--- src/rtl/event_arbiter_if.sv ---
// Record-stream bundle between NUM_SRC event sources, the arbiter and the single log sink.
// master = arbiter side (drives src_ready and the evt_* stream); slave = environment side.
interface event_arbiter_if #(
  parameter int NUM_SRC   = 4,
  parameter int PAYLOAD_W = 32,
  parameter int TS_W      = 32,
  parameter int SRC_W     = (NUM_SRC > 1) ? $clog2(NUM_SRC) : 1
) ();
  logic [NUM_SRC-1:0]           src_valid;
  logic [NUM_SRC-1:0]           src_ready;
  logic [3*NUM_SRC-1:0]         src_level;
  logic [PAYLOAD_W*NUM_SRC-1:0] src_payload;
  logic                         evt_valid;
  logic                         evt_ready;
  logic [SRC_W-1:0]             evt_src;
  logic [2:0]                   evt_level;
  logic [PAYLOAD_W-1:0]         evt_payload;
  logic [TS_W-1:0]              evt_time;

  modport master (
    input  src_valid, src_level, src_payload, evt_ready,
    output src_ready, evt_valid, evt_src, evt_level, evt_payload, evt_time
  );

  modport slave (
    output src_valid, src_level, src_payload, evt_ready,
    input  src_ready, evt_valid, evt_src, evt_level, evt_payload, evt_time
  );
endinterface

--- src/rtl/event_arbiter.sv ---
// Round-robin serialiser of per-source event records onto one log stream; capture->present in 2 edges,
// evt_* held stable under evt_ready=0, src_ready=~held. EVENT_ARBITER_LEVEL_FILTER_EN adds min_level drop filter.
module event_arbiter #(
  parameter int NUM_SRC   = 4,
  parameter int PAYLOAD_W = 32,
  parameter int TS_W      = 32,
  parameter int SRC_W     = (NUM_SRC > 1) ? $clog2(NUM_SRC) : 1
) (
  input  logic            clk,
  input  logic            rst,
  event_arbiter_if.master bus,
  output logic [15:0]     err_count,
  output logic            fatal
`ifdef EVENT_ARBITER_LEVEL_FILTER_EN
  ,
  input  logic [2:0]      min_level,
  output logic [15:0]     drop_count
`endif
);

  typedef enum logic {ST_IDLE, ST_PRESENT} state_t;

  state_t               state_q, state_d;
  logic [TS_W-1:0]      ts_q, ts_d;
  logic [NUM_SRC-1:0]   held_q, held_d;
  logic [SRC_W-1:0]     rr_q, rr_d;
  logic [2:0]           hold_level_q   [NUM_SRC];
  logic [2:0]           hold_level_d   [NUM_SRC];
  logic [PAYLOAD_W-1:0] hold_payload_q [NUM_SRC];
  logic [PAYLOAD_W-1:0] hold_payload_d [NUM_SRC];
  logic [TS_W-1:0]      hold_time_q    [NUM_SRC];
  logic [TS_W-1:0]      hold_time_d    [NUM_SRC];

  logic                 evt_valid_q, evt_valid_d;
  logic [SRC_W-1:0]     evt_src_q, evt_src_d;
  logic [2:0]           evt_level_q, evt_level_d;
  logic [PAYLOAD_W-1:0] evt_payload_q, evt_payload_d;
  logic [TS_W-1:0]      evt_time_q, evt_time_d;
  logic [15:0]          err_count_q, err_count_d;
  logic                 fatal_q, fatal_d;

  logic                 win_vld;
  logic [SRC_W-1:0]     win_idx;
  logic                 load;
  logic                 hs;

`ifdef EVENT_ARBITER_LEVEL_FILTER_EN
  logic [15:0]          drop_count_q, drop_count_d;
  logic [4:0]           drop_inc;
  logic [16:0]          drop_sum;
`endif

  // Round-robin search over the registered held[] vector, starting just after the last winner.
  always_comb begin : arb_c
    int cand;
    cand    = 0;
    win_vld = 1'b0;
    win_idx = '0;
    for (int k = 1; k <= NUM_SRC; k++) begin
      cand = int'(rr_q) + k;
      if (cand >= NUM_SRC) cand = cand - NUM_SRC;
      if (!win_vld && held_q[cand]) begin
        win_vld = 1'b1;
        win_idx = SRC_W'(cand);
      end
    end
  end

  assign hs   = evt_valid_q && bus.evt_ready;
  assign load = win_vld && (!evt_valid_q || bus.evt_ready);

  always_comb begin : capture_c
    logic [2:0] lvl;
    lvl    = '0;
    held_d = held_q;
    for (int i = 0; i < NUM_SRC; i++) begin
      hold_level_d[i]   = hold_level_q[i];
      hold_payload_d[i] = hold_payload_q[i];
      hold_time_d[i]    = hold_time_q[i];
    end
`ifdef EVENT_ARBITER_LEVEL_FILTER_EN
    drop_inc = '0;
`endif
    for (int i = 0; i < NUM_SRC; i++) begin
      lvl = bus.src_level[3*i +: 3];
      if (bus.src_valid[i] && !held_q[i]) begin
`ifdef EVENT_ARBITER_LEVEL_FILTER_EN
        if (lvl < min_level) begin
          drop_inc = drop_inc + 5'd1;
        end else begin
`else
        begin
`endif
          held_d[i]         = 1'b1;
          hold_level_d[i]   = (lvl > 3'd5) ? 3'd4 : lvl;
          hold_payload_d[i] = bus.src_payload[PAYLOAD_W*i +: PAYLOAD_W];
          hold_time_d[i]    = ts_q;
        end
      end
    end
    // A capture needs !held_q and a load needs held_q, so the two never touch the same bit.
    if (load) held_d[win_idx] = 1'b0;
  end

  always_comb begin : out_c
    state_d       = state_q;
    rr_d          = rr_q;
    evt_src_d     = evt_src_q;
    evt_level_d   = evt_level_q;
    evt_payload_d = evt_payload_q;
    evt_time_d    = evt_time_q;
    case (state_q)
      ST_IDLE:    if (win_vld) state_d = ST_PRESENT;
      ST_PRESENT: if (hs) state_d = win_vld ? ST_PRESENT : ST_IDLE;
      default:    state_d = ST_IDLE;
    endcase
    if (load) begin
      rr_d          = win_idx;
      evt_src_d     = win_idx;
      evt_level_d   = hold_level_q[win_idx];
      evt_payload_d = hold_payload_q[win_idx];
      evt_time_d    = hold_time_q[win_idx];
    end
    evt_valid_d = (state_d == ST_PRESENT);
  end

  always_comb begin : status_c
    ts_d        = ts_q + TS_W'(1);
    err_count_d = err_count_q;
    if (hs && (evt_level_q >= 3'd4) && (err_count_q != 16'hFFFF))
      err_count_d = err_count_q + 16'd1;
    fatal_d = fatal_q | (hs && (evt_level_q == 3'd5));
`ifdef EVENT_ARBITER_LEVEL_FILTER_EN
    drop_sum     = {1'b0, drop_count_q} + {12'd0, drop_inc};
    drop_count_d = drop_sum[16] ? 16'hFFFF : drop_sum[15:0];
`endif
  end

  always_ff @(posedge clk) begin
    if (rst) begin
      state_q       <= ST_IDLE;
      ts_q          <= '0;
      held_q        <= '0;
      rr_q          <= SRC_W'(NUM_SRC - 1);
      for (int i = 0; i < NUM_SRC; i++) begin
        hold_level_q[i]   <= '0;
        hold_payload_q[i] <= '0;
        hold_time_q[i]    <= '0;
      end
      evt_valid_q   <= 1'b0;
      evt_src_q     <= '0;
      evt_level_q   <= '0;
      evt_payload_q <= '0;
      evt_time_q    <= '0;
      err_count_q   <= '0;
      fatal_q       <= 1'b0;
`ifdef EVENT_ARBITER_LEVEL_FILTER_EN
      drop_count_q  <= '0;
`endif
    end else begin
      state_q       <= state_d;
      ts_q          <= ts_d;
      held_q        <= held_d;
      rr_q          <= rr_d;
      for (int i = 0; i < NUM_SRC; i++) begin
        hold_level_q[i]   <= hold_level_d[i];
        hold_payload_q[i] <= hold_payload_d[i];
        hold_time_q[i]    <= hold_time_d[i];
      end
      evt_valid_q   <= evt_valid_d;
      evt_src_q     <= evt_src_d;
      evt_level_q   <= evt_level_d;
      evt_payload_q <= evt_payload_d;
      evt_time_q    <= evt_time_d;
      err_count_q   <= err_count_d;
      fatal_q       <= fatal_d;
`ifdef EVENT_ARBITER_LEVEL_FILTER_EN
      drop_count_q  <= drop_count_d;
`endif
    end
  end

  assign bus.src_ready   = ~held_q;
  assign bus.evt_valid   = evt_valid_q;
  assign bus.evt_src     = evt_src_q;
  assign bus.evt_level   = evt_level_q;
  assign bus.evt_payload = evt_payload_q;
  assign bus.evt_time    = evt_time_q;
  assign err_count       = err_count_q;
  assign fatal           = fatal_q;
`ifdef EVENT_ARBITER_LEVEL_FILTER_EN
  assign drop_count      = drop_count_q;
`endif

endmodule
--- src/flat_wrapper.sv ---
// flat-port wrapper written by rule: the top's interface ports become plain ports
module event_arbiter_flat 
#(
  parameter int NUM_SRC   = 4,
  parameter int PAYLOAD_W = 32,
  parameter int TS_W      = 32,
  parameter int SRC_W     = (NUM_SRC > 1) ? $clog2(NUM_SRC) : 1
)
  (clk, rst, err_count, fatal, bus_src_valid, bus_src_level, bus_src_payload, bus_evt_ready, bus_src_ready, bus_evt_valid, bus_evt_src, bus_evt_level, bus_evt_payload, bus_evt_time);
  event_arbiter_if #(.NUM_SRC(NUM_SRC), .PAYLOAD_W(PAYLOAD_W), .TS_W(TS_W), .SRC_W(SRC_W)) bus_i ();
  input  logic clk;
  input  logic rst;
  output logic [15:0] err_count;
  output logic fatal;
  input wire logic [$bits(bus_i.src_valid)-1:0] bus_src_valid;
  input wire logic [$bits(bus_i.src_level)-1:0] bus_src_level;
  input wire logic [$bits(bus_i.src_payload)-1:0] bus_src_payload;
  input wire logic [$bits(bus_i.evt_ready)-1:0] bus_evt_ready;
  output wire logic [$bits(bus_i.src_ready)-1:0] bus_src_ready;
  output wire logic [$bits(bus_i.evt_valid)-1:0] bus_evt_valid;
  output wire logic [$bits(bus_i.evt_src)-1:0] bus_evt_src;
  output wire logic [$bits(bus_i.evt_level)-1:0] bus_evt_level;
  output wire logic [$bits(bus_i.evt_payload)-1:0] bus_evt_payload;
  output wire logic [$bits(bus_i.evt_time)-1:0] bus_evt_time;
  assign bus_i.src_valid = bus_src_valid;
  assign bus_i.src_level = bus_src_level;
  assign bus_i.src_payload = bus_src_payload;
  assign bus_i.evt_ready = bus_evt_ready;
  assign bus_src_ready = bus_i.src_ready;
  assign bus_evt_valid = bus_i.evt_valid;
  assign bus_evt_src = bus_i.evt_src;
  assign bus_evt_level = bus_i.evt_level;
  assign bus_evt_payload = bus_i.evt_payload;
  assign bus_evt_time = bus_i.evt_time;
  event_arbiter #(.NUM_SRC(NUM_SRC), .PAYLOAD_W(PAYLOAD_W), .TS_W(TS_W), .SRC_W(SRC_W)) u_core (.clk(clk), .rst(rst), .bus(bus_i), .err_count(err_count), .fatal(fatal));
endmodule
--- config.mk ---
export PLATFORM = asap7
export DESIGN_NAME = event_arbiter_flat
export DESIGN_NICKNAME = d
export VERILOG_FILES = /design/src/rtl/event_arbiter_if.sv /design/src/rtl/event_arbiter.sv /design/src/flat_wrapper.sv
export SDC_FILE = /design/constraint.sdc
export NUM_CORES = 1
export LEC_CHECK = 0
export BUFFER_PORTS_ARGS = -buffer_cell BUFx2_ASAP7_75t_R
export CORE_UTILIZATION = 25
export CORNER = BC
export DETAILED_ROUTE_END_ITERATION = 16
export GPL_TIMING_DRIVEN = 0
export PLACE_DENSITY = 0.46
export SLEW_MARGIN = 5
export SYNTH_ARGS = -nofsm -noshare
export SYNTH_HDL_FRONTEND = slang
export SYNTH_SLANG_ARGS = --single-unit
--- constraint.sdc ---
# times in ps, capacitances in fF
create_clock -name clk -period 320 [get_ports clk]
set_input_delay 16 -clock clk [delete_from_list [all_inputs] [get_ports clk]]
set_output_delay 16 -clock clk [all_outputs]
set_load 5 [all_outputs]
Word-level counts from Yosys, hierarchy flattened
Memories as Yosys holds them, arrays and structs flattened. A register that Yosys moved wholly into a read port is not among the register bits.
Index checks and enable logic that the tools add are counted.
Widths: inputs -> output; s select.
{ "op_classes": {"addsub": 10, "magnitude_cmp": 15, "n_eq_ne": 6, "muxes": 65, "n_bitwise": 17, "n_reduce_logical": 26} }
{ "op_table": {"columns": ["cell", "count"], "rows": [
  ["$mux 32", 20],
  ["$ge 32x4->1 const B", 4],
  ["$lt 32x4->1 const B", 4],
  ["$sub 32x4->32 const B", 4],
  ["$mux 3", 12],
  ["$add 32x1->32 const B", 1],
  ["$mux 1", 22],
  ["$add 16x1->16 const B", 1],
  ["$ne 16x16->1 const B", 1],
  ["$logic_and 1x1->1", 13],
  ["$or 1x1->1", 13],
  ["$gt 3x3->1 const B", 4],
  ["$bmux 1 s2", 4],
  ["$logic_not 1->1", 8],
  ["$mux 2", 4],
  ["$not 4->4", 2],
  ["$reduce_and 2->1", 4],
  ["$add 2x2->3 const B", 2],
  ["$add 2x3->4 const B", 1],
  ["$and 4x4->4", 1],
  ["$mux 4", 1],
  ["$ne 1x1->1 const B", 4],
  ["$add 2x1->3 const B", 1],
  ["$eq 3x3->1 const B", 1],
  ["7 further kinds", 7]
]} }
{ "totals": {"ff_bits": 58, "mem_bits_rw": 268, "inputBits": 147, "out_inout_bits": 91, "word_cells": 149, "memories": 3} }
{ "mem_list": {"columns": ["name", "words", "width", "rd", "rd_clocked_by_memory_dff", "wr", "line", "text"], "rows": [
  ["u_core.hold_payload_q", 4, 32, 1, 1, 4, "event_arbiter.sv:29", "logic [PAYLOAD_W-1:0] hold_payload_q [NUM_SRC];"],
  ["u_core.hold_time_q", 4, 32, 1, 1, 4, "event_arbiter.sv:31", "logic [TS_W-1:0] hold_time_q [NUM_SRC];"],
  ["u_core.hold_level_q", 4, 3, 1, 1, 4, "event_arbiter.sv:27", "logic [2:0] hold_level_q [NUM_SRC];"]
]} }

Logic depth before layout (Yosys ltp)
Gate-level depths: netlist of run 1.
{ "logic_depth": {"word_depth": 23, "depth_mapped": 9, "ltp_nobuf": 6} }

Least setup slack after synthesis of run 1
No wires, ideal clock.
{ "synth_path": {"kind": "reg2reg", "from": "register u_core.ts_q[3]", "to": "register u_core.ts_q[31]", "setup_time_ps": 15.4, "t_arrival_ps": 241.4, "required_time_ps": 304.6, "path_slack_ps": 63.2, "stages_incl_launch_ff": 10, "path_buffers": 3, "synth_period_minus_slack_ps": 256.8, "path_cell_list": "DFFHQNx1 BUFx6f OR5x1 OR5x1 BUFx6f OR2x6 OR3x1 BUFx6f OR4x1 NAND2x1"} }
{ "synth_between": {"elab_chain_cells": 1} }
{ "synth_lines": {"columns": ["item", "line", "text"], "rows": [
  ["from (decl)", "event_arbiter.sv:24", "logic [TS_W-1:0] ts_q, ts_d;"],
  ["from (signal assigned)", "event_arbiter.sv:162", "ts_q <= ts_d;"],
  ["$add 32x1->32", "event_arbiter.sv:128", "ts_d = ts_q + TS_W'(1);"]
]} }
No other way between the ends.
A chain may end at the register's enable or synchronous reset.

Final worst setup path of run 1
{ "layout_path": {"from": "register u_core.held_q[1]", "to": "register u_core.evt_time_q[26], in the netlist u_core.bus.evt_time[26] (read register of u_core.hold_time_q)"} }
{ "layout_between": {"elab_chain_cells": 14, "word_cells_on_any_way": 27, "classes_between": "mux (20); reduce/logical (7)"} }
{ "layout_lines": {"columns": ["item", "line", "text"], "rows": [
  ["from (decl)", "event_arbiter.sv:25", "logic [NUM_SRC-1:0] held_q, held_d;"],
  ["from (signal assigned)", "event_arbiter.sv:163", "held_q <= held_d;"],
  ["$bmux 1 s2", "event_arbiter.sv:62", "if (!win_vld && held_q[cand]) begin"],
  ["$mux 1 (implied by the code) (2 in a row)", "event_arbiter.sv:62", null],
  ["$mux 1", "event_arbiter.sv:62", null],
  ["$logic_not 1->1", "event_arbiter.sv:62", null],
  ["$logic_and 1x1->1", "event_arbiter.sv:62", null],
  ["$mux 1", "event_arbiter.sv:62", null],
  ["$logic_not 1->1", "event_arbiter.sv:62", null],
  ["$logic_and 1x1->1", "event_arbiter.sv:62", null],
  ["$mux 1", "event_arbiter.sv:62", null],
  ["$logic_not 1->1", "event_arbiter.sv:62", null],
  ["$logic_and 1x1->1", "event_arbiter.sv:62", null],
  ["$mux 1", "event_arbiter.sv:62", null],
  ["$logic_and 1x1->1", "event_arbiter.sv:70", "assign load = win_vld && (!evt_valid_q || bus.evt_ready);"],
  ["to (decl)", "event_arbiter.sv:38", "logic [TS_W-1:0] evt_time_q, evt_time_d;"]
]} }
Several ways; a longest one is shown, not always the timed one. The select of a mux whose other input is x is not followed.

==> metrics.txt, run 1 <==
DRC 0; area grow syn2layout 36.66%; first-pass GRT wire length 10.35 mm; DR WL/cell 2.553 µm; top_reg_cell synth DFFHQNx1; post-synthesis sequential area ratio 48.37%; synth cell count leaders DFFHQNx1 (393), INVx1 (243), AO21x1 (212); IO Port Bufs 236; Syn Nets 1,806; Setup crit end kind register; crit path kind register to register; Post-CTS Setup Repair Bufs 0; Final Hold Vio Count 0; gr usage total 7.795%; Int Pwr 0.003749 W; Leak 182.7 nW; H-tree depth reported by CTS 1; count leader, synth DFFHQNx1; Max-slew headroom 79.06%; final net count 2,775; vias in the first global route 17.30k; Ports 238; combinational power share 33.9%; die span in x 32.79 µm; vias after detailed routing 19.75k; r2r setup slk 41 ps; Synth cell types 30; CTS max path bufs 3; pin slew with the least headroom to its limit 67.00 ps; Placed Instance Area 262.4 µm²; area of the multi-input gates 99.87 µm²; Psw 0.001868 W; Setup Skew 9.539 ps; DP HPWL 5.096 mm; RSZ-0062 raised after global routing false; vias per cell 6.748; Final TNS setup 0 ps; initial DRC count 199; WL final 7.470 mm; row cnt 113; Mean Syn Cell Area 0.1428 µm²; Placeable Area 937.5 µm²; Final ANT Viol Nets 0; filler instances 4,278; Slew Limit Fails 0; Yosys warning count 1; die height 32.79 µm; clk sinks 393; Reg area 114.6 µm²; antenna cells 0; share of layout cells above drive strength 1 50.32%; die area 1075 µm²; Reg clk slew, reported paths 16 ps; Final min period 279.2 ps; highest clock rate 3.582 GHz; Yosys reg bits 393; Initial Util 25.27%; Crit Path Max Fanout 10; data required time at the worst endpoint 375 ps; CTS Buf Count 23; asr flop ratio synth 0%; worst skew pair latency 75 ps; cts hold-fix bufs 444; Gates resized, CTS repair 0; Worst EP arrival 335 ps; total congestion overflow 0; top cell type's share of synthesized area 48.37%; HP Class primary input to register; CTS tree built; FF-to-FF path depth 8; max-cap violations 0; Synth Cell Area 236.9 µm²; Critical Path Source Type register; synth top area cells DFFHQNx1 (48%), OAI22x1 (8.1%), AO21x1 (7.8%); Sw Share 33.26%; Clock power frac 26.4%; root buffer selected by CTS BUFx8; GPL Wtd Cong 0.5496; DR pass1 iterations 4; power per cell area 17,350 nW/µm²; status finished clean; Hold Path Depth 7; Final setup viols 0; leading area contributor after synthesis DFFHQNx1; VDD IR max 7.011 mV; Post-Synthesis Cells 1,659; Final Instance Area 323.8 µm²; fin crit share 87.24%; sequential power share 39.7%; largest net degree at the start of global routing 25
[placed cells by master, fill, tap and decap left out, types with 2 or more instances in the layout]
master | netlist | layout
AOI21x1 | 2 | 2
BUFx6f | 4 | 4
BUFx2 | 148 | 1094
BUFx8 | 0 | 3
DFFHQNx1 | 393 | 393
BUFx12 | 0 | 2
AO32x1 | 9 | 9
INVx1 | 243 | 243
OR4x1 | 8 | 8
AND3x1 | 32 | 32
BUFx3 | 4 | 4
NAND2x1 | 24 | 24
OA21x2 | 8 | 8
XNOR2x2 | 7 | 7
OR3x1 | 26 | 26
INVx5 | 0 | 2
AND2x2 | 149 | 149
OAI22x1 | 132 | 132
AO21x1 | 212 | 212
INVx3 | 0 | 4
AO221x1 | 5 | 5
BUFx16f | 0 | 20
OR2x2 | 12 | 12
OA211x2 | 6 | 6
OAI21x1 | 14 | 14
NOR2x1 | 7 | 7
AO22x1 | 130 | 130
AOI221x1 | 68 | 68
BUFx4f | 1 | 4
XOR2x2 | 6 | 6
OR5x1 | 4 | 4
NOR3x1 | 2 | 2
[logic make-up after synthesis]
kind of cell	Yosys count	share of synthesized area, %
xor gates and xnor gates	13	0.8799
buffers and inverters	400	9.482
AOI/OAI and AO/OA	587	31.25
and+or+nand+nor	266	10.02
DFF	393	48.37
[sequential cells by signal, indices dropped and copies added (netlist names)]
register                flops
u_core.bus.evt_payload     32
u_core.err_count           16
u_core.hold_time_q        128
u_core.bus.evt_level        3
u_core.state_q              1
u_core.hold_level_q        12
u_core.held_q               4
u_core.hold_payload_q     128
u_core.bus.evt_src          2
u_core.rr_q                 2
u_core.fatal                1
u_core.ts_q                32
u_core.bus.evt_time        32
[final timing paths]
| kind | from | endpoint |
|---|---|---|
| max reg2reg | u_core.held_q[1]$_SDFF_PP0_ | u_core.bus.evt_time[26]$_SDFFE_PP0P_ |
| min | bus_src_level[5] | u_core.hold_level_q[1][2]$_SDFFCE_PN0P_ |
| max | u_core.held_q[1]$_SDFF_PP0_ | u_core.bus.evt_time[26]$_SDFFE_PP0P_ |
| min reg2reg | u_core.hold_time_q[2][23]$_SDFFCE_PN0P_ | u_core.hold_time_q[2][23]$_SDFFCE_PN0P_ |
[metrics by stage]
step | setup slack (ps) | utilization, % | hold WS (ps) | instances | total power, W
final | 40.82 | 34.54 | 5.237 | 2926 | 0.005618
after global routing | 30.62 | 34.54 | 1.440 | 2926 | 0.005789
after CTS | 42.60 | 32.49 | -20.44 | 2662 | 0.005588
after detailed placement | 46.83 | 27.99 | 30.29 | 2178 | 0.004004
after global placement | 47.25 | 27.99 | 30.17 | 2178 | 0.004001
after floorplan | 63.24 | - | 18.60 | 1659 | 0.003565
[layout make-up]
| class | count | area share (%) |
|---|---|---|
| Buffer | 157 | 3.656 |
| Clock buffer | 31 | 2.576 |
| Clock inverter | 9 | 0.4503 |
| Inverter | 243 | 3.282 |
| Multi-Input combinational cell | 866 | 30.84 |
| Sequential cell | 393 | 35.39 |
| Tap cell | 283 | 2.549 |
| Timing Repair Buffer | 944 | 21.25 |
[layer usage]
layer  vias to the layer above  track usage, %  routed length (µm)
M7                           -               0                   0
M6                           0               0                   0
M5                           2           1.308                 215
M4                         189           2.352                 568
M3                        1029           15.88                3604
M2                       10890           18.28                3082
M1                        7638               -                   -
[critical path, cell delays in order, from the launching register on]
cell,delay [ps]
DFFHQNx1,56
INVx1,20
OA211x2,33
AO221x1,22
BUFx2,25
BUFx2,31
BUFx2,31
AO21x1,22
AOI221x1,11
[power groups by stage]
| stage | combinational (W) | sequential (W) | clock, W |
|---|---|---|---|
| after global routing | 0.00200 | 0.00224 | 0.00155 |
| after floorplan | 0.00129 | 0.00228 | 0 |
| after detailed placement | 0.00171 | 0.00229 | 0 |
| final | 0.00190 | 0.00223 | 0.00148 |
| after CTS | 0.00185 | 0.00223 | 0.00150 |
| after global placement | 0.00171 | 0.00229 | 0 |
(Power assumes the default switching activity.)
==> run 2: changes to the inputs <==
--- a/config.mk
+++ b/config.mk
@@ -5,6 +5,7 @@
 export SDC_FILE = /design/constraint.sdc
 export NUM_CORES = 1
 export LEC_CHECK = 0
+export ABC_AREA = 1
 export BUFFER_PORTS_ARGS = -buffer_cell BUFx2_ASAP7_75t_R
 export CORE_UTILIZATION = 25
 export CORNER = BC
==> metrics.txt, run 2 <==
status finished clean; asr flop ratio synth 0% (unchanged); largest net degree at the start of global routing 23 (-8.0%); GPL Wtd Cong 0.5720 (+4.1%); RSZ-0062 raised after global routing false; CP max stage delay 38 ps (-18 ps); pin slew with the least headroom to its limit 81.70 ps (+14.70 ps); Post-Place Setup Slack 9.714 ps (-37.12 ps); Critical Path Source Type register; FF-to-FF path depth 14 (+6); Leak 208.7 nW (+14%); Final Hold Vio Count 0 (unchanged); Final TNS setup 0 ps (unchanged); synth cell count leaders INVx1 (404), DFFHQNx1 (393), AO22x1 (245); post-synthesis sequential area ratio 41.53% (-6.8 points); fin crit share 98.39% (+11 points); worst skew pair latency 75 ps (about the same); Hold Path Sink u_core.hold_payload_q[3][17]$_SDFFCE_PN0P_; setup ws final 5.137 ps (-35.68 ps); Slowest-stage cell, CP DFFHQNx1; Initial Util 25.27% (about the same); vias per cell 6.906 (+2.3%); DRC 0 (unchanged); r2r setup slk 5 ps (-36 ps); Post-Synthesis Cells 2,075 (+25%); count leader, synth INVx1; Final setup viols 0 (unchanged); Crit Path Max Fanout 10 (unchanged); DP HPWL 6.346 mm (+25%); CTS max path bufs 3 (unchanged); max-cap violations 0 (unchanged); Ports 238 (unchanged); Layout Cells excl Fill 3,351 (+15%); placed cells 2,617 (+20%); top_reg_cell synth DFFHQNx1; vias after detailed routing 23.14k (+17%); CTS tree built; Worst EP arrival 382 ps (+47 ps); Largest regs u_core.hold_payload_q x128, u_core.hold_time_q x128; final net count 3,174 (+14%); share of layout cells above drive strength 1 39.57% (-11 points); vias in the first global route 20.89k (+21%); WL final 8.993 mm (+20%); die height 35.22 µm (+7.4%); Final Instance Area 362.8 µm² (+12%); IO Port Bufs 236 (unchanged); HP Class primary input to register; Synth Cell Area 276.0 µm² (+16%); Hold Path Depth 6 (-1); area grow syn2layout 31.47%; clk sinks 393 (unchanged); top cell type's share of synthesized area 41.53% (-6.8 points); data required time at the worst endpoint 387 ps (+12 ps); total congestion overflow 0 (unchanged); first-pass GRT wire length 12.63 mm (+22%); Placeable Area 1092 µm² (+17%); crit-path cells BUFx6f > BUFx6f > NAND2x1 > OAI21x1 > NAND2x2 > INVx1 > NOR2x1 > NOR2x2 > BUFx3 > BUFx2 > OAI21x1 > AOI21x1 > NOR2x1 > AOI21x1; Slew Limit Fails 0 (unchanged); row cnt 122 (+8.0%); Setup crit end kind register; crit path kind register to register; power per cell area 24,910 nW/µm² (+44%); die span in x 35.22 µm (+7.4%); Setup Skew 8.776 ps (-0.7621 ps); commonest non-fill, non-tap cell in the layout BUFx2; synth top area cells DFFHQNx1 (42%), AO22x1 (12%), AOI21x1 (8.4%); Syn Nets 2,222 (+23%); DR WL/cell 2.684 µm (+5.1%); Synth cell types 32 (+6.7%); VDD IR max 10.29 mV (+47%); antenna cells 0 (unchanged); Yosys warning count 1 (unchanged); commonest cells after routing, fill and taps aside BUFx2 (1,047), INVx1 (404), DFFHQNx1 (393), AO22x1 (245), AOI21x1 (198); leading area contributor after synthesis DFFHQNx1; DR pass1 iterations 4 (unchanged); worst hold start bus_src_payload[113]; RR Endpoint u_core.bus.evt_time[18]$_SDFFE_PP0P_; reg2reg start u_core.rr_q[0]$_SDFFE_PP1P_; Reg clk slew, reported paths 15 ps (about the same); Final ANT Viol Nets 0 (unchanged); filler instances 4,978 (+16%); gr usage total 8.325% (+0.53 points); CTS Buf Count 24 (+4.3%); Mean Syn Cell Area 0.1330 µm² (-6.9%); Placed Instance Area 302.1 µm² (+15%); highest clock rate 3.176 GHz (-11%); root buffer selected by CTS BUFx8; Yosys reg bits 393 (unchanged); Top delay family on crit path buffers and inverters; H-tree depth reported by CTS 1 (unchanged); Max-slew headroom 74.47% (-4.6 points); die area 1241 µm² (+15%); initial DRC count 221 (+11%); Final min period 314.9 ps (+35.68 ps); Critical path buffers and inverters 5 (+1)
## run 2: cell count changes after synthesis, sizes merged, moves of 22 or more
cell / previous run / this run
AOI21: 2 / 198
INV: 243 / 406
AND2: 149 / 15
AO21: 212 / 88
OAI22: 132 / 15
AO22: 130 / 245
NAND3: 0 / 115
OAI21: 14 / 127
NOR2: 7 / 105
AOI221: 68 / 0
NAND2: 24 / 79
OA21: 8 / 51
OR3: 26 / 0
NOR3: 2 / 24
## run 2: stage by stage
step / power (W) / hold WS (ps) / util, %
after floorplan: 0.006215 / 18.60 / -
after global placement: 0.007261 / 30.30 / 27.66
after detailed placement: 0.007283 / 30.31 / 27.66
after CTS: 0.009016 / -16.71 / 32.16
after global routing: 0.009316 / -1.023 / 33.22
final: 0.009039 / 1.589 / 33.22
## run 2: cell families after synthesis
logic type      count (synthesis)  share of synthesized area, %
buf+inv                       558                         10.75
flops                         393                         41.53
simple gates                  381                         15.90
xor+xnor                        6                        0.3540
compound gates                737                         31.47
## run 2: worst register-to-register path, delay by kind of cell (launching register included)
family | cells | stage delay (ps)
compound gates | 4 | 63
simple gates | 5 | 84
buf+inv | 5 | 122
flops | 1 | 38
## run 2: timing repair
| item | CTS | global route |
|---|---|---|
| setup buffers | 0 | 0 |
| endpoints found under the setup margin | 0 | 31 |
| hold buffers | 534 | 156 |
| gates resized for setup | 0 | 5 |
| hold endpoints to repair | 152 | 91 |
## run 2: power breakdown
group          leakage, nW  total [W]  switching (W)  internal (W)
clock                 9.88    0.00156       0.000722      0.000842
combinational          135    0.00507        0.00363       0.00143
sequential            64.2    0.00241       0.000132       0.00227
total                  209    0.00904        0.00449       0.00455
## run 2: worst max-delay path by stage
stage,start,to,cells after the start,slack [ps]
final,u_core.rr_q[0]$_SDFFE_PP1P_,u_core.bus.evt_time[18]$_SDFFE_PP0P_,14,5
after global routing,u_core.rr_q[0]$_SDFFE_PP1P_,u_core.bus.evt_time[10]$_SDFFE_PP0P_,13,0.4
after CTS,u_core.rr_q[0]$_SDFFE_PP1P_,u_core.bus.evt_time[23]$_SDFFE_PP0P_,14,8
after detailed placement,u_core.rr_q[0]$_SDFFE_PP1P_,u_core.bus.evt_payload[7]$_SDFFE_PP0P_,14,10
after global placement,u_core.rr_q[0]$_SDFFE_PP1P_,u_core.bus.evt_payload[5]$_SDFFE_PP0P_,14,13
after floorplan,u_core.held_q[0]$_SDFF_PP0_,u_core.bus.evt_payload[14]$_SDFFE_PP0P_,13,46
## run 2: cell type report
type,instances,area [µm²],area share [%]
Tap cell,306,8.923,2.460
Clock inverter,7,0.6853,0.1889
Clock buffer,37,9.521,2.624
Sequential cell,393,114.6,31.59
Inverter,406,17.82,4.911
Timing Repair Buffer,926,67.51,18.61
Multi-Input combinational cell,1124,131.9,36.35
Buffer,152,11.88,3.275
## run 2: layer usage
layer / up-vias / track usage (%) / wire [µm] / part of all wire (%)
M2: 12970 / 20.70 / 3881 / 43
M1: 8796 / - / - / -
M3: 1182 / 16.59 / 4231 / 47
M6: 2 / 0 / 0 / 0
M5: 4 / 1.412 / 246 / 2.7
M7: - / 0.09883 / 12 / 0.13
M4: 190 / 1.651 / 621 / 6.9
==> run 3: changes to the inputs <==
--- a/config.mk
+++ b/config.mk
@@ -7,11 +7,13 @@
 export LEC_CHECK = 0
 export ABC_AREA = 1
 export BUFFER_PORTS_ARGS = -buffer_cell BUFx2_ASAP7_75t_R
+export CELL_PAD_IN_SITES_DETAIL_PLACEMENT = 0
+export CELL_PAD_IN_SITES_GLOBAL_PLACEMENT = 1
 export CORE_UTILIZATION = 25
 export CORNER = BC
 export DETAILED_ROUTE_END_ITERATION = 16
 export GPL_TIMING_DRIVEN = 0
-export PLACE_DENSITY = 0.46
+export PLACE_DENSITY = 0.53
 export SLEW_MARGIN = 5
 export SYNTH_ARGS = -nofsm -noshare
 export SYNTH_HDL_FRONTEND = slang
==> metrics.txt, run 3 (same netlist as run 2, synthesis figures left out) <==
Slew Limit Fails 0 (unchanged); GR Util M3 17.00% (+0.41 points); highest clock rate 3.169 GHz (-0.21%); vias in the first global route 20.83k (-0.32%); M2 global-route usage 20.65% (-0.047 points); cell mode on critical path NAND2x1; setup ws final 4.463 ps (-0.6742 ps); antenna cells 0 (unchanged); DRC 0 (unchanged); die height 35.22 µm (unchanged); Worst EP arrival 383 ps (about the same); final net count 3,216 (+1.3%); CTS tree built; Slowest-stage cell, CP DFFHQNx1; IO Port Bufs 236 (unchanged); Post-Place Setup Slack 6.142 ps (-3.573 ps); GRT busiest layer M2; Final setup viols 0 (unchanged); Largest regs u_core.hold_payload_q x128, u_core.hold_time_q x128; H-tree depth reported by CTS 1 (unchanged); HP Class primary input to register; Ports 238 (unchanged); sequential power share 26.6% (about the same); Final ANT Viol Nets 0 (unchanged); root buffer selected by CTS BUFx8; worst skew pair latency 76 ps (about the same); combinational power share 56.0% (about the same); Reg clk slew, reported paths 16 ps (about the same); vias after detailed routing 22.94k (-0.86%); M4 global-route usage 1.692% (+0.040 points); worst hold start bus_src_payload[32]; Final Hold Vio Count 0 (unchanged); Layout Cells excl Fill 3,391 (+1.2%); data required time at the worst endpoint 387 ps (about the same); Final Util 33.53% (+0.31 points); DP HPWL 6.363 mm (+0.26%); row cnt 122 (unchanged); die span in x 35.22 µm (unchanged); Final min period 315.5 ps (+0.6742 ps); DR pass1 iterations 4 (unchanged); CTS Buf Count 24 (unchanged); Leak 210.6 nW (+0.89%); largest net degree at the start of global routing 23 (unchanged); Sw Share 49.80% (+0.15 points); Crit Path Max Fanout 10 (unchanged); Critical Path Source Type register; fin crit share 98.61% (+0.21 points); clk sinks 393 (unchanged); Setup crit end kind register; crit-path cells BUFx2 > NAND2x1 > NAND2x1 > NAND2x2 > INVx1 > NOR2x1 > NOR2x2 > BUFx3 > BUFx2 > OAI21x1 > NAND2x1 > AOI21x1 > AOI21x1; Int Pwr 0.004552 W (about the same); RSZ-0062 raised after global routing true; Final Power 0.009069 W (+0.33%); reg2reg start u_core.held_q[0]$_SDFF_PP0_; Initial Util 25.27% (unchanged); placed cells 2,617 (unchanged); gr usage total 8.388% (+0.063 points); Psw 0.004516 W (+0.63%); CP max stage delay 44 ps (+6 ps); VDD IR max 12.22 mV (+19%); Max-slew headroom 73.04% (-1.4 points); DR WL/cell 2.670 µm (-0.50%); commonest cells after routing, fill and taps aside BUFx2 (1,090), INVx1 (404), DFFHQNx1 (393), AO22x1 (245), AOI21x1 (198); status finished clean; Clock power frac 17.4% (about the same); CTS max path bufs 3 (unchanged); max-cap violations 0 (unchanged); GPL Wtd Cong 0.5647 (-1.3%); WL final 9.055 mm (+0.69%); vias per cell 6.766 (-2.0%); pin slew with the least headroom to its limit 86.27 ps (+4.568 ps); crit path from u_core.held_q[0]$_SDFF_PP0_; commonest non-fill, non-tap cell in the layout BUFx2; filler instances 5,111 (+2.7%); total congestion overflow 0 (unchanged); Setup Skew 9.211 ps (+0.4346 ps); initial DRC count 193 (-13%); crit path kind register to register; first-pass GRT wire length 12.63 mm (about the same); share of layout cells above drive strength 1 40.36% (+0.78 points); die area 1241 µm² (unchanged); area grow syn2layout 32.69%; Placeable Area 1092 µm² (unchanged); power per cell area 24,770 nW/µm² (-0.59%)
==> run 3: cell types whose count changed in the layout (fill, tap and decap cells not counted), sizes merged <==
cell     previous run  this run
INV               413       412
CKINVDC             0         2
BUF              1115      1154
==> run 3: final cells by class <==
class                           instances  area (µm²)  share of cell area [%]
Sequential cell                       393       114.6                   31.30
Buffer                                152       11.87                   3.241
Inverter                              406       17.82                   4.866
Clock inverter                          8       1.268                  0.3464
Clock buffer                           34       9.258                   2.528
Multi-Input combinational cell       1124       131.9                   36.01
Timing Repair Buffer                  968       70.57                   19.27
Tap cell                              306       8.923                   2.437
==> run 3: path summary, 6_finish.rpt <==
check             slack (ps)                                         to  depth (start not counted)
setup / recovery           4       u_core.bus.evt_time[22]$_SDFFE_PP0P_                         13
hold / removal             2  u_core.hold_payload_q[1][0]$_SDFFCE_PN0P_                          6
setup reg to reg           4       u_core.bus.evt_time[22]$_SDFFE_PP0P_                         13
hold reg to reg           36    u_core.hold_time_q[3][22]$_SDFFCE_PN0P_                          1
==> run 3: layer usage <==
metal / routed length, µm / share of wire, %
M3: 4324 / 48
M4: 561 / 6.2
M6: 0 / 0
M2: 3956 / 44
M7: 0 / 0
M5: 213 / 2.4
==> run 3: power groups by stage <==
stage / Clock [W] / Combinational [W] / Sequential, W
2_1_floorplan: 0 / 0.00376 / 0.00246
3_3_place_gp: 0 / 0.00481 / 0.00248
3_5_place_dp: 0 / 0.00483 / 0.00248
4_1_cts: 0.00159 / 0.00503 / 0.00241
5_1_grt: 0.00165 / 0.00528 / 0.00242
6_report: 0.00158 / 0.00508 / 0.00241
==> run 3: what timing repair did <==
| action | 4_1_cts | 5_1_grt |
|---|---|---|
| endpoints found under the hold margin | 174 | 104 |
| resized for setup | 0 | 4 |
| hold buffers | 533 | 199 |
| setup endpoints to repair | 0 | 52 |
| setup buffers | 0 | 0 |
==> run 3: critical path, delay by kind of cell, from the launching register on <==
kind	cells	cell delay [ps]
flip-flops	1	44
AND/OR/NAND/NOR	6	95
AO/OA/AOI/OAI	3	37
buffers and inverters	4	106
==> run 3: stage by stage <==
stage | TNS, ps | hold slack [ps] | area [µm²]
detailed placement | 0 | 30.35 | 302.1
CTS | 0 | -22.15 | 351.5
floorplan | 0 | 18.60 | 276.0
finish | 0 | 2.186 | 366.2
global placement | 0 | 30.28 | 302.1
global route | -22.49 | 1.032 | 366.2
